--- src/rtl/risc_me_pkg.sv ---
// ---------------------------------------------------------------------------
// risc_me_pkg
// Shared datapath definitions.
//   op_t           : write-port operation of the register bank
//                    (HOLD=00, LOAD=01, INC=10, DEC=11)
//   DATAPATH_WIDTH : default register width used across the datapath
//   op_writes()    : true when an op modifies its target register
// ---------------------------------------------------------------------------
package risc_me_pkg;

  typedef enum logic [1:0] {
    OP_HOLD = 2'b00,
    OP_LOAD = 2'b01,
    OP_INC  = 2'b10,
    OP_DEC  = 2'b11
  } op_t;

  localparam int DATAPATH_WIDTH = 8;

  function automatic logic op_writes(input op_t op);
    return (op != OP_HOLD);
  endfunction

endpackage

--- src/rtl/register_cell.sv ---
// ---------------------------------------------------------------------------
// register_cell
// One WIDTH-bit general-purpose register with load / increment / decrement.
// The next value and the wrap condition are computed from op alone so the
// bank can use them for read bypass and for its flags; the register only
// commits the next value when sel is high.
// Ports:
//   clk      in   rising-edge clock
//   reset    in   asynchronous active-low reset (clears q)
//   sel      in   commit nxt at the next edge
//   op       in   operation (op_t)
//   data     in   WIDTH  load value
//   q        out  WIDTH  stored value
//   nxt      out  WIDTH  value that op would produce from q
//   wrap_hit out  1      op would wrap (INC from all-ones, DEC from zero)
// ---------------------------------------------------------------------------
module register_cell
  import risc_me_pkg::*;
#(
  parameter int WIDTH = DATAPATH_WIDTH
) (
  input  logic             clk,
  input  logic             reset,
  input  logic             sel,
  input  op_t              op,
  input  logic [WIDTH-1:0] data,
  output logic [WIDTH-1:0] q,
  output logic [WIDTH-1:0] nxt,
  output logic             wrap_hit
);

  logic [WIDTH-1:0] r_q;

  always_comb begin
    nxt      = r_q;
    wrap_hit = 1'b0;
    case (op)
      OP_LOAD: nxt = data;
      OP_INC: begin
        nxt      = r_q + WIDTH'(1);
        wrap_hit = &r_q;
      end
      OP_DEC: begin
        nxt      = r_q - WIDTH'(1);
        wrap_hit = ~|r_q;
      end
      default: begin
        nxt      = r_q;
        wrap_hit = 1'b0;
      end
    endcase
  end

  always_ff @(posedge clk or negedge reset) begin
    if (!reset) begin
      r_q <= '0;
    end else if (sel) begin
      r_q <= nxt;
    end
  end

  assign q = r_q;

endmodule

--- src/rtl/register_bank.sv ---
// ---------------------------------------------------------------------------
// register_bank
// DEPTH general-purpose registers of WIDTH bits (WIDTH >= 2, DEPTH >= 2,
// DEPTH need not be a power of two) with one write/modify port and two
// gated read ports. Read ports drive zero when disabled so they can be
// OR-combined onto a shared bus.
// Parameters:
//   WIDTH  bits per register
//   DEPTH  number of registers
//   BYPASS 1: a read of the register being modified shows the new value
//   AW     address width, derived from DEPTH
// Ports:
//   clk        in   rising-edge clock
//   reset      in   asynchronous active-low reset (registers and flags)
//   data       in   WIDTH  load value
//   waddr      in   AW     target register of op (>= DEPTH: op ignored)
//   op         in   2      HOLD=00, LOAD=01, INC=10, DEC=11
//   raddr_a/b  in   AW     read addresses (>= DEPTH reads 0)
//   enable_a/b in   1      read output enables
//   reg_out_a/b out WIDTH  read data, zero when disabled
//   wrap       out  1      registered: last edge wrapped an INC/DEC
//   zero       out  1      registered: last modified register became zero
// ---------------------------------------------------------------------------
module register_bank
  import risc_me_pkg::*;
#(
  parameter  int WIDTH  = DATAPATH_WIDTH,
  parameter  int DEPTH  = 4,
  parameter  int BYPASS = 1,
  localparam int AW     = $clog2(DEPTH)
) (
  input  logic             clk,
  input  logic             reset,
  input  logic [WIDTH-1:0] data,
  input  logic [AW-1:0]    waddr,
  input  logic [1:0]       op,
  input  logic [AW-1:0]    raddr_a,
  input  logic             enable_a,
  output logic [WIDTH-1:0] reg_out_a,
  input  logic [AW-1:0]    raddr_b,
  input  logic             enable_b,
  output logic [WIDTH-1:0] reg_out_b,
  output logic             wrap,
  output logic             zero
);

  op_t              w_op;
  logic             w_in_range;
  logic             w_act;
  logic [DEPTH-1:0] w_sel;
  logic [DEPTH-1:0] w_wrap_hit;
  logic [WIDTH-1:0] w_q   [DEPTH];
  logic [WIDTH-1:0] w_nxt [DEPTH];
  logic [WIDTH-1:0] w_new_val;
  logic             w_wrap_set;
  logic [WIDTH-1:0] w_rd_a;
  logic [WIDTH-1:0] w_rd_b;
  logic             r_wrap;
  logic             r_zero;

  assign w_op = op_t'(op);

  // Addresses past the last register exist whenever DEPTH is not a power
  // of two; an op aimed there must behave exactly like HOLD.
  assign w_in_range = (int'(waddr) < DEPTH);
  assign w_act      = w_in_range && op_writes(w_op);

  generate
    for (genvar gi = 0; gi < DEPTH; gi++) begin : g_cell
      assign w_sel[gi] = w_act && (waddr == AW'(gi));

      register_cell #(
        .WIDTH (WIDTH)
      ) u_cell (
        .clk      (clk),
        .reset    (reset),
        .sel      (w_sel[gi]),
        .op       (w_op),
        .data     (data),
        .q        (w_q[gi]),
        .nxt      (w_nxt[gi]),
        .wrap_hit (w_wrap_hit[gi])
      );
    end
  endgenerate

  // Value being committed this cycle; at most one select is ever high.
  always_comb begin
    w_new_val = '0;
    for (int i = 0; i < DEPTH; i++) begin
      if (w_sel[i]) begin
        w_new_val = w_nxt[i];
      end
    end
  end

  assign w_wrap_set = |(w_sel & w_wrap_hit);

  // wrap is refreshed on every edge; zero only moves on an effective op.
  always_ff @(posedge clk or negedge reset) begin
    if (!reset) begin
      r_wrap <= 1'b0;
      r_zero <= 1'b0;
    end else begin
      r_wrap <= w_wrap_set;
      if (w_act) begin
        r_zero <= (w_new_val == '0);
      end
    end
  end

  // Read muxes. An out-of-range address matches no cell and reads zero.
  // With bypass, the selected cell's pending value is forwarded.
  always_comb begin
    w_rd_a = '0;
    w_rd_b = '0;
    for (int i = 0; i < DEPTH; i++) begin
      if (raddr_a == AW'(i)) begin
        w_rd_a = ((BYPASS != 0) && w_sel[i]) ? w_nxt[i] : w_q[i];
      end
      if (raddr_b == AW'(i)) begin
        w_rd_b = ((BYPASS != 0) && w_sel[i]) ? w_nxt[i] : w_q[i];
      end
    end
  end

  assign reg_out_a = enable_a ? w_rd_a : '0;
  assign reg_out_b = enable_b ? w_rd_b : '0;
  assign wrap      = r_wrap;
  assign zero      = r_zero;

endmodule

--- config.mk ---
export PLATFORM = asap7
export DESIGN_NAME = register_bank
export DESIGN_NICKNAME = d
export VERILOG_FILES = /design/src/rtl/risc_me_pkg.sv /design/src/rtl/register_cell.sv /design/src/rtl/register_bank.sv
export SDC_FILE = /design/constraint.sdc
export NUM_CORES = 1
export LEC_CHECK = 0
export ABC_AREA = 1
export BUFFER_PORTS_ARGS = -buffer_cell BUFx2_ASAP7_75t_R
export CORE_MARGIN = 2
export CORE_UTILIZATION = 35
export CORNER = BC
export DETAILED_ROUTE_END_ITERATION = 8
export GPL_TIMING_DRIVEN = 0
export SLEW_MARGIN = 20
export SYNTH_ARGS = -nofsm -noshare
export SYNTH_HDL_FRONTEND = slang
export SYNTH_SLANG_ARGS = --single-unit
--- constraint.sdc ---
# times in ps, capacitances in fF
create_clock -name clk -period 342 [get_ports clk]
set_input_delay 17.1 -clock clk [delete_from_list [all_inputs] [get_ports clk]]
set_output_delay 17.1 -clock clk [all_outputs]
set_load 5 [all_outputs]
==> key figures, run 1 <==
Run status
  – Run status: complete, no violations

Timing
  – Actual slew at the worst max-slew pin: between 100 and 150 ps
  – Slew Viols, Final: 0
  – TNS Setup: 0 ps
  – Fmax: between 3000 and 4000 MHz
  – Worst slew margin: 62.5%
  – Min cycle time layout: 333 ps
  – Final cycle utilization of the critical path: 97.2%
  – Finish-stage setup viols: 0
  – Clk_skew: 1.95 ps
  – Final Hold Viols: 0
  – RSZ-0062 raised after global routing: no

Cells and area
  – Antenna Diode Count: 0
  – Non-Filler Instances: a little under 800
  – Fin nets: slightly above 700
  – Area grow syn2layout: 11.3%
  – Share of layout cells above drive strength 1: 23.4%

Worst setup path
  – Crit end category: output port
  – Critical path origin: op[0]
  – Worst path depth: 17
  – Setup CP Type: in -> out
  – FF-to-FF path depth: 12
  – Worst path arrival time: 315 ps
  – Crit-path leading delay family: buffers and inverters
  – WP buf/inv: 8
  – Crit path cell chain: BUFx4f -> NAND2x2 -> BUFx12f -> BUFx6f -> BUFx12f -> FAx1 -> INVx1 -> AOI21x1 -> INVx1 -> OAI21x1 -> XOR2x2 -> OAI21x1 -> AO21x1 -> BUFx2 -> AOI22x1 -> AOI21x1 -> BUFx2
  – Critical Path RT: 325 ps
  – R2R setup slack: 87 ps
  – Slowest stage cell, crit path: FAx1
  – Startpoint Class: input pin
  – CP peak stage delay: 28 ps
  – Worst r2r dst: zero
  – Crit Reg-Reg Startpoint: g_cell[2].u_cell.q[1]
  – Worst setup path endpoint: reg_out_a[4]
  – Highest net fanout along the worst path: 13

Synthesis
  – Proportion of synthesized chip area in sequential cells: a little under a fifth
  – Main area contributors after synthesis: DFFASRHQNx1 18%, OAI21x1 13%, AOI21x1 9.5%
  – Avg Cell Area, Syn: 0.114 µm²
  – Syn Inst Count: 615
  – Cell type with the largest total area after synthesis: DFFASRHQNx1
  – Yosys reg bits: 34
  – Top cell type's share of synthesized area: 18.4%
  – Distinct cells, synth: 35
  – Synth Warn #: 1
  – Post-Synthesis Cell Area: 70.1 µm²

Route
  – First-iteration detailed-routing DRC count: 143
  – Via density per instance: 7.22
  – Pre-antenna DRT Iters: 3
  – Post-DRT Antenna Nets: 0
  – Total Wirelength: 1930 µm
  – Via count: 5734
  – Residual DRC: 0
  – Wire per inst: 2.43 µm

GRT
  – First-pass GRT wire length: 2890 µm
  – Total grt overflow: 0
  – Vias in the first global route: 5064
  – Largest net degree at the start of global routing: 35
  – Tot GR Track Use: 7.08%

Power and ir drop
  – Pleak: between 40 and 50 nW
  – Net Sw Power: 520 µW
  – Pint: 507 µW
  – Clock network power share: 9.5%
  – Reg power frac: 22.8%
  – Maximum VDD drop: about 2.6 mV
  – Combinational share of power: between 60% and 70%
  – Pwr/cell area: 13200 nW/µm²
  – Sw Ratio: 50.6%

Place
  – Port Buf Inserts: 35
  – Placed cells: 785
  – Placer Congestion: 0.606
  – Post-DP HPWL: roughly 1600 µm

Clocking
  – Bufs on Longest Clock Path: 2
  – CTS buffer count: 5
  – Worst-skew pair later-pin latency: approximately 42 ps
  – Resize count post-CTS: 0
  – # H-tree levels: 2
  – Clock root cell: BUFx4
  – Total clock sinks: 34
  – TritonCTS clock tree: built
  – Clk pin slew, worst setup/hold paths: 15 ps

Die
  – Die ar.: 329 µm²
  – Die height: 18.2 µm
  – Effective utilization at floorplan: 36.1%
  – Site Rows: 51
  – CORE AREA: 194 µm²
  – Die width: between 15 and 20 µm
  – I/O pins: 38

Worst hold path
  – Hold Crit Class: in -> async

Run
  – Max-cap violation count: 0
-- final cells by class --
type                       instances  area (µm²)
buffer                            29        3.13
clock buffer                       6       0.685
fill                            1001         116
inverter                          97        4.36
multi-input combinational        454        49.7
sequential                        34        12.9
tap                              102        2.97
tie                               34        1.49
timing repair buffer              38        2.80
-- stage by stage --
stage	hold slack (ps)	power [mW]	setup slack (ps)	instance area (µm²)	util, %
floorplan	0.197	0.830	58.6	71.5	-
global placement	40.9	0.918	16.2	77.1	39.7
detailed placement	40.8	0.922	13.8	77.1	39.7
CTS	5.92	1.02	0.306	77.8	40.1
global route	2.88	1.06	0.993	78.0	40.2
finish	1.68	1.03	9.46	78.0	40.2
-- sequential cells by signal, summed over array words and instances, names as in the netlist --
register	count
zero	1
wrap	1
g_cell.u_cell.q	32
-- cells in the final DEF, fill, tap and decap left out --
cell type / n
BUFx3: 10
BUFx8: 1
INVx1: 91
XOR2x1: 2
DFFASRHQNx1: 34
BUFx4f: 2
OAI21x1: 76
XNOR2x2: 1
OR2x2: 4
OA21x2: 20
AOI221x1: 1
INVx2: 5
BUFx4: 6
BUFx6f: 3
NAND2x1: 60
NAND2x2: 5
AND5x1: 5
NOR2x2: 4
FAx1: 4
XOR2x2: 25
NOR2x1: 60
AO21x1: 52
AND4x1: 3
NAND3x1: 9
AND2x2: 23
TIEHIx1: 34
AO22x1: 13
AOI22x1: 8
BUFx12f: 3
INVx4: 1
AND3x1: 13
NOR3x1: 7
AO31x2: 1
OAI22x1: 1
BUFx2: 48
AOI21x1: 57
-- layer usage --
layer | share of wire [%] | vias up | global-route usage, % | routed length (µm)
M7 | 0 | - | 0 | 0
M6 | 0 | 0 | 0 | 0
M5 | 1.2 | 0 | 1.15 | 23
M4 | 11 | 17 | 1.88 | 212
M3 | 47 | 386 | 13.9 | 912
M2 | 40 | 3201 | 17.4 | 778
M1 | - | 2130 | - | -
-- cell usage after synthesis --
| cell | instances |
|---|---|
| XNOR2x2 | 1 |
| AND4x1 | 3 |
| XOR2x2 | 25 |
| BUFx12f | 3 |
| AO31x2 | 1 |
| NOR2x2 | 4 |
| BUFx2 | 12 |
| AND2x2 | 23 |
| AO22x1 | 13 |
| TIEHIx1 | 1 |
| NAND2x1 | 60 |
| INVx1 | 91 |
| BUFx6f | 3 |
| NAND2x2 | 5 |
| NAND3x1 | 9 |
| XOR2x1 | 2 |
| OAI22x1 | 1 |
| OA21x2 | 20 |
| FAx1 | 4 |
| AOI221x1 | 1 |
| NOR3x1 | 7 |
| AO21x1 | 52 |
| AOI22x1 | 8 |
| INVx2 | 5 |
| BUFx3 | 8 |
| OAI21x1 | 76 |
| AND5x1 | 5 |
| AOI21x1 | 57 |
| INVx4 | 1 |
| AND3x1 | 13 |
| NOR2x1 | 60 |
| OR2x2 | 4 |
| BUFx4f | 2 |
| BUFx4 | 1 |
| DFFASRHQNx1 | 34 |
-- worst register-to-register path, delay by kind of cell, from the launching register on --
family | cells | stage delay [ps]
adder cells (fa/ha/maj) | 1 | 65
AND/OR/NAND/NOR | 8 | 82
AO/OA/AOI/OAI | 3 | 35
flip-flops | 1 | 62
-- power by group through the flow --
stage	Combinational, mW	Clock, mW	Sequential, mW
floorplan	0.598	0	0.232
global placement	0.679	0	0.239
detailed placement	0.683	0	0.239
CTS	0.686	0.0988	0.236
global route	0.721	0.103	0.238
finish	0.695	0.0976	0.235
-- logic make-up (layout without fill, tap and decap cells) --
| group | count (synthesis) | after routing | synth area share (%) |
|---|---|---|---|
| other | 1 | 34 | 0.0624 |
| DFF | 34 | 34 | 18.4 |
| xor gates and xnor gates | 28 | 28 | 6.45 |
| buffers and inverters | 126 | 170 | 10.7 |
| and+or+nand+nor | 193 | 193 | 26.8 |
| AOI/OAI and AO/OA | 229 | 229 | 36.5 |
| adders and majority gates | 4 | 4 | 1.16 |
-- worst min path at each step --
stage	startpoint	end	cells after the start
3_3_place_gp	reset	g_cell[0].u_cell.q[5]	1
3_5_place_dp	reset	g_cell[0].u_cell.q[5]	1
2_1_floorplan	reset	g_cell[0].u_cell.q[0]	0
4_1_cts	reset	g_cell[0].u_cell.q[5]	2
5_1_grt	reset	g_cell[0].u_cell.q[5]	2
6_report	reset	g_cell[0].u_cell.q[5]	2
-- repair_timing --
| item | 4_1_cts | 5_1_grt |
|---|---|---|
| setup buffers | 0 | 2 |
| hold endpoints to repair | 28 | 0 |
| endpoints found under the setup margin | 0 | 4 |
| hold buffers | 1 | 0 |
Power figures use the tool's default switching activity.
==> run 2, diff against run 1 <==
--- a/config.mk
+++ b/config.mk
@@ -11,7 +11,6 @@
 export CORE_UTILIZATION = 35
 export CORNER = BC
 export DETAILED_ROUTE_END_ITERATION = 8
-export GPL_TIMING_DRIVEN = 0
 export SLEW_MARGIN = 20
 export SYNTH_ARGS = -nofsm -noshare
 export SYNTH_HDL_FRONTEND = slang
==> run 2 against run 1 <==
Effect of this change: the run now ends with negative hold slack unresolved; critical path depth decreased by 8; register-to-register slack got worse by 5 ps; wire length decreased by 3.3%; critical path type is now reg -> out; largest cell class unchanged.
==> key figures, run 2 (synthesis results as in run 1) <==
Worst setup path
  – Worst r2r dst: zero
  – Highest net fanout along the worst path: 5
  – R2R setup slack: about 82 ps
  – Worst path arrival time: 312 ps
  – Crit Reg-Reg Startpoint: g_cell[2].u_cell.q[1]
  – FF-to-FF path depth: 12
  – Startpoint Class: flop
  – Crit path cell chain: FAx1 -> NAND2x1 -> OAI21x1 -> AO21x1 -> AO22x1 -> AO21x1 -> AO21x1 -> AND2x2 -> BUFx2
  – Crit end category: output port
  – Critical Path RT: 325 ps
  – CP peak stage delay: about 64 ps
  – CP dominant cell by count: AO21x1
  – Slowest stage cell, crit path: FAx1
  – Setup CP Type: reg -> out

Die
  – Die width: 18.2 µm
  – Effective utilization at floorplan: a little over a third
  – I/O pins: 38
  – CORE AREA: 194 µm²
  – Die ar.: approximately 330 µm²
  – Die height: 18.2 µm
  – Site Rows: 51

Timing
  – RSZ-0062 raised after global routing: no
  – Worst slew margin: 56.8%
  – Final cycle utilization of the critical path: 96.1%
  – Actual slew at the worst max-slew pin: 138 ps
  – Fmax: 3040 MHz
  – TNS Setup: 0 ps
  – Finish-stage setup viols: 0
  – Min Hold Slack: -0.878 ps
  – Slew Viols, Final: 0
  – Clk_skew: approximately 2 ps
  – Min cycle time layout: 329 ps
  – Final Hold Viols: 5

Cells and area
  – Fin nets: around 710
  – Area grow syn2layout: 9.17%
  – # fillers: 1002
  – Antenna Diode Count: 0
  – Register area: 12.9 µm²
  – Most common cell after layout, fill and taps aside: INVx1
  – Share of layout cells above drive strength 1: 22.2%
  – Max reg flops: 32
  – Finished Cell Area: 76.5 µm²
  – Most frequent cells in the layout: 91 x INVx1, 76 x OAI21x1, 60 x NOR2x1, 60 x NAND2x1, 57 x AOI21x1
  – Share of the core filled with cells: around two fifths
  – Area of the multi-input gates: 49.7 µm²

Worst hold path
  – Hold Crit Class: in -> async

Route
  – First-iteration detailed-routing DRC count: 140
  – Post-DRT Antenna Nets: 0
  – Via count: approximately 5700
  – Pre-antenna DRT Iters: 4
  – Residual DRC: 0
  – Total Wirelength: 1860 µm
  – Via density per instance: slightly above 7
  – Wire per inst: between 2 and 2.5 µm

Clocking
  – # H-tree levels: 2
  – Resize count post-CTS: 0
  – Clk pin slew, worst setup/hold paths: 16 ps
  – Worst-skew pair later-pin latency: 41 ps
  – Clock root cell: BUFx4
  – Total clock sinks: 34
  – CTS buffer count: 5
  – TritonCTS clock tree: built
  – Bufs on Longest Clock Path: 2

Power and ir drop
  – Maximum VDD drop: 2.49 mV
  – Pleak: 42.2 nW
  – Final Power: approximately 1 mW
  – Pwr/cell area: 13100 nW/µm²

Place
  – Port Buf Inserts: 37
  – Post-DP HPWL: 1530 µm
  – Placer Congestion: 0.622
  – Area after DPL: 75.5 µm²

Run status
  – Failing checks: negative hold slack
  – Run status: finished with violations

GRT
  – First-pass GRT wire length: 2860 µm
  – Largest net degree at the start of global routing: 35
  – Vias in the first global route: 5134
  – Total grt overflow: 0
  – Tot GR Track Use: 6.92%

Run
  – Max-cap violation count: 0
==> run 2: changes by cell type in the layout (fill, tap and decap cells not counted) <==
| cell | before | now |
|---|---|---|
| BUFx2 | 48 | 40 |
| BUFx12f | 3 | 0 |
| BUFx3 | 10 | 13 |
| BUFx4f | 2 | 0 |
| BUFx4 | 6 | 5 |
| BUFx6f | 3 | 4 |
| BUFx8 | 1 | 0 |
==> run 2: power by group <==
| part | switching, mW | total, mW | internal (mW) |
|---|---|---|---|
| sequential | 0.0673 | 0.245 | 0.178 |
| combinational | 0.402 | 0.667 | 0.265 |
| clock | 0.0506 | 0.0931 | 0.0425 |
==> run 2: final cells by class <==
class	instances	area share, %
sequential	34	16.8
timing repair buffer	55	5.87
inverter	97	5.70
multi-input combinational	454	64.9
tie	34	1.94
tap	102	3.89
clock buffer	7	0.857
==> run 2: metal layers <==
metal	vias up	GRT usage, %	wire length (µm)
M1	2107	-	-
M2	3135	17.4	759
M3	397	13.0	850
M4	31	2.05	226
M5	0	1.17	27
M6	0	0	0
M7	-	0	0
==> run 2: what timing repair did <==
action / in CTS / in global routing
hold buffers: 1 / 0
endpoints found under the setup margin: 0 / 4
setup buffers: 0 / 3
hold endpoints to repair: 14 / 0
==> run 2: stage by stage <==
stage | hold WS, ps | cells | worst slack [ps]
2_1_floorplan | 0.197 | 648 | 58.6
3_3_place_gp | 43.1 | 772 | 48.0
3_5_place_dp | 42.5 | 772 | 46.1
4_1_cts | 7.93 | 780 | 7.41
5_1_grt | 4.06 | 783 | 3.12
6_report | -0.878 | 783 | 13.3
==> run 2: critical path, delay by kind of cell, from the launching register on <==
family | cells | cell delay (ps)
buffers and inverters | 1 | 19
AND/OR/NAND/NOR | 2 | 30
adder cells (fa/ha/maj) | 1 | 64
AO/OA/AOI/OAI | 5 | 92
flip-flops | 1 | 62
==> run 2: worst max-delay path by stage <==
stage | startpoint | end | slack, ps
floorplan | op[0] | reg_out_a[4] | 59
global placement | op[1] | reg_out_b[7] | 48
detailed placement | op[1] | reg_out_b[7] | 46
CTS | g_cell[1].u_cell.q[1] | reg_out_a[4] | 7
global route | g_cell[0].u_cell.q[1] | reg_out_b[6] | 3
finish | g_cell[2].u_cell.q[1] | reg_out_b[1] | 13
==> run 3, diff against run 2 <==
==> constraint.sdc (replaced) <==
# times in ps, capacitances in fF
create_clock -name clk -period 342 [get_ports clk]
set_input_delay 34.2 -clock clk [delete_from_list [all_inputs] [get_ports clk]]
set_output_delay 34.2 -clock clk [all_outputs]
set_load 5 [all_outputs]
==> run 3 against run 2 <==
Effect of this change: sequential cell count unchanged; the run now ends clean; global-route usage decreased by 0.067 points; total power is 3.0% higher; combinational power increased by 5.7%; critical path depth unchanged; clock skew is 0.32 ps higher; die area stayed put; clock power is 4.8% higher; wire length up 0.43%.
==> key figures, run 3 (synthesis results as in run 1) <==
GRT
  – Total grt overflow: 0
  – Vias in the first global route: 5069
  – First-pass GRT wire length: 2820 µm
  – Tot GR Track Use: 6.85%
  – Largest net degree at the start of global routing: 35

Timing
  – Finish-stage setup viols: 0
  – Clk_skew: 2.34 ps
  – Final Hold Viols: 0
  – Actual slew at the worst max-slew pin: 128 ps
  – Final cycle utilization of the critical path: 98.0%
  – Worst slew margin: 60.2%
  – Slew Viols, Final: 0
  – Min cycle time layout: about 340 ps
  – Fmax: 2980 MHz

Worst setup path
  – CP dominant cell by count: AO21x1
  – Worst path arrival time: between 300 and 400 ps
  – Setup CP Type: reg -> out
  – Crit path cell chain: FAx1 -> NAND2x1 -> OAI21x1 -> AO21x1 -> AO22x1 -> AO21x1 -> AO21x1 -> AND2x2 -> BUFx2
  – Startpoint Class: flop
  – Critical path origin: g_cell[2].u_cell.q[0]
  – CP peak stage delay: 60 ps
  – Crit end category: output port
  – Highest net fanout along the worst path: 4
  – Slowest stage cell, crit path: DFFASRHQNx1
  – Crit Reg-Reg Startpoint: g_cell[1].u_cell.q[3]
  – FF-to-FF path depth: 13
  – Critical Path RT: 308 ps

Power and ir drop
  – Net Sw Power: approximately 530 µW
  – Pwr/cell area: 13200 nW/µm²
  – Maximum VDD drop: 2.50 mV
  – Clock network power share: 9.4%
  – Pint: 507 µW
  – Final Power: ~1.0 mW
  – Sw Ratio: 51.0%
  – Pleak: approximately 44 nW
  – Reg power frac: 22.5%
  – Combinational share of power: between 60% and 70%

Cells and area
  – Area grow syn2layout: 11.6%
  – # fillers: 1011
  – Most common cell after layout, fill and taps aside: INVx1
  – Share of the core filled with cells: 40.3%
  – Share of layout cells above drive strength 1: 24.1%
  – Finished Cell Area: 78.2 µm²
  – Most frequent cells in the layout: 91 x INVx1, 76 x OAI21x1, 60 x NOR2x1, 60 x NAND2x1, 57 x AOI21x1
  – Area of the multi-input gates: 49.7 µm²
  – Fin nets: 721
  – Antenna Diode Count: 0
  – Register area: 12.9 µm²
  – Max reg flops: 32

Clocking
  – CTS buffer count: 5
  – Total clock sinks: 34
  – Post-CTS setup buffer count: 0
  – Worst-skew pair later-pin latency: 43 ps
  – Bufs on Longest Clock Path: 2
  – Resize count post-CTS: 0
  – Hold Buf Count CTS: 0
  – TritonCTS clock tree: built
  – Clk pin slew, worst setup/hold paths: 17 ps
  – Clock root cell: BUFx4
  – # H-tree levels: 2

Route
  – DR WL M3: approximately 850 µm
  – Post-DRT Antenna Nets: 0
  – Via count: 5755
  – Residual DRC: 0
  – Total Wirelength: 1870 µm
  – Pre-antenna DRT Iters: 3
  – First-iteration detailed-routing DRC count: 121
  – Via density per instance: 7.19
  – M2 wire length: 738 µm
  – Wire per inst: 2.34 µm
  – WL M4: 237 µm

Run status
  – Run status: complete, no violations

Run
  – Max-cap violation count: 0

Place
  – Placer Congestion: about 0.63
  – Port Buf Inserts: 37
  – Area after DPL: 76.0 µm²
  – Post-DP HPWL: 1530 µm

Die
  – Die ar.: 329 µm²
  – Site Rows: 51
  – Effective utilization at floorplan: 36.1%
  – I/O pins: 38
  – Die width: 18.2 µm
  – CORE AREA: 194 µm²
  – Die height: 18.2 µm

Worst hold path
  – Hold Crit Class: in -> async
==> run 3: area by class of cell <==
cell class / instances / area share, %
Inverter: 97 / 5.57
Clock inverter: 1 / 0.0932
Tie cell: 34 / 1.90
Sequential cell: 34 / 16.5
Tap cell: 102 / 3.80
Timing Repair Buffer: 71 / 7.85
Multi-Input combinational cell: 454 / 63.5
Clock buffer: 7 / 0.839
==> run 3: critical path, delay by kind of cell, from the launching register on <==
family / cells / cell delay, ps
DFF: 1 / 60
AOI/OAI and AO/OA: 5 / 90
and+or+nand+nor: 2 / 31
buffers and inverters: 1 / 19
adders and majority gates: 1 / 57
==> run 3: stage by stage <==
| stage | hold slack [ps] | instances | TNS [ps] | worst slack, ps |
|---|---|---|---|---|
| 6_report | 5.77 | 800 | 0 | 6.77 |
| 5_1_grt | 9.85 | 800 | -1.62 | -1.38 |
| 4_1_cts | 11.0 | 785 | 0 | 0.765 |
| 3_5_place_dp | 47.1 | 777 | 0 | 19.6 |
| 3_3_place_gp | 47.8 | 777 | 0 | 21.9 |
| 2_1_floorplan | 17.3 | 648 | 0 | 24.4 |
==> run 3: path summary, 6_finish.rpt <==
check                                         to  slack (ps)
setup / recovery                    reg_out_b[1]           7
hold / removal             g_cell[0].u_cell.q[6]           6
setup reg to reg                            zero          91
hold reg to reg            g_cell[0].u_cell.q[3]          47
max in group asynchronous  g_cell[3].u_cell.q[7]         305
min in group clk           g_cell[0].u_cell.q[0]          36
==> run 3: metal layers <==
layer	GRT usage [%]	part of all wire, %
M7	0	0
M6	0	0
M5	1.71	2.4
M4	2.36	13
M3	12.7	45
M2	16.6	39
==> run 3: power by group through the flow <==
| stage | Combinational (mW) | Sequential, mW | Clock [mW] |
|---|---|---|---|
| floorplan | 0.598 | 0.232 | 0 |
| global placement | 0.658 | 0.246 | 0 |
| detailed placement | 0.661 | 0.247 | 0 |
| CTS | 0.663 | 0.244 | 0.0999 |
| global route | 0.731 | 0.237 | 0.103 |
| finish | 0.705 | 0.233 | 0.0976 |
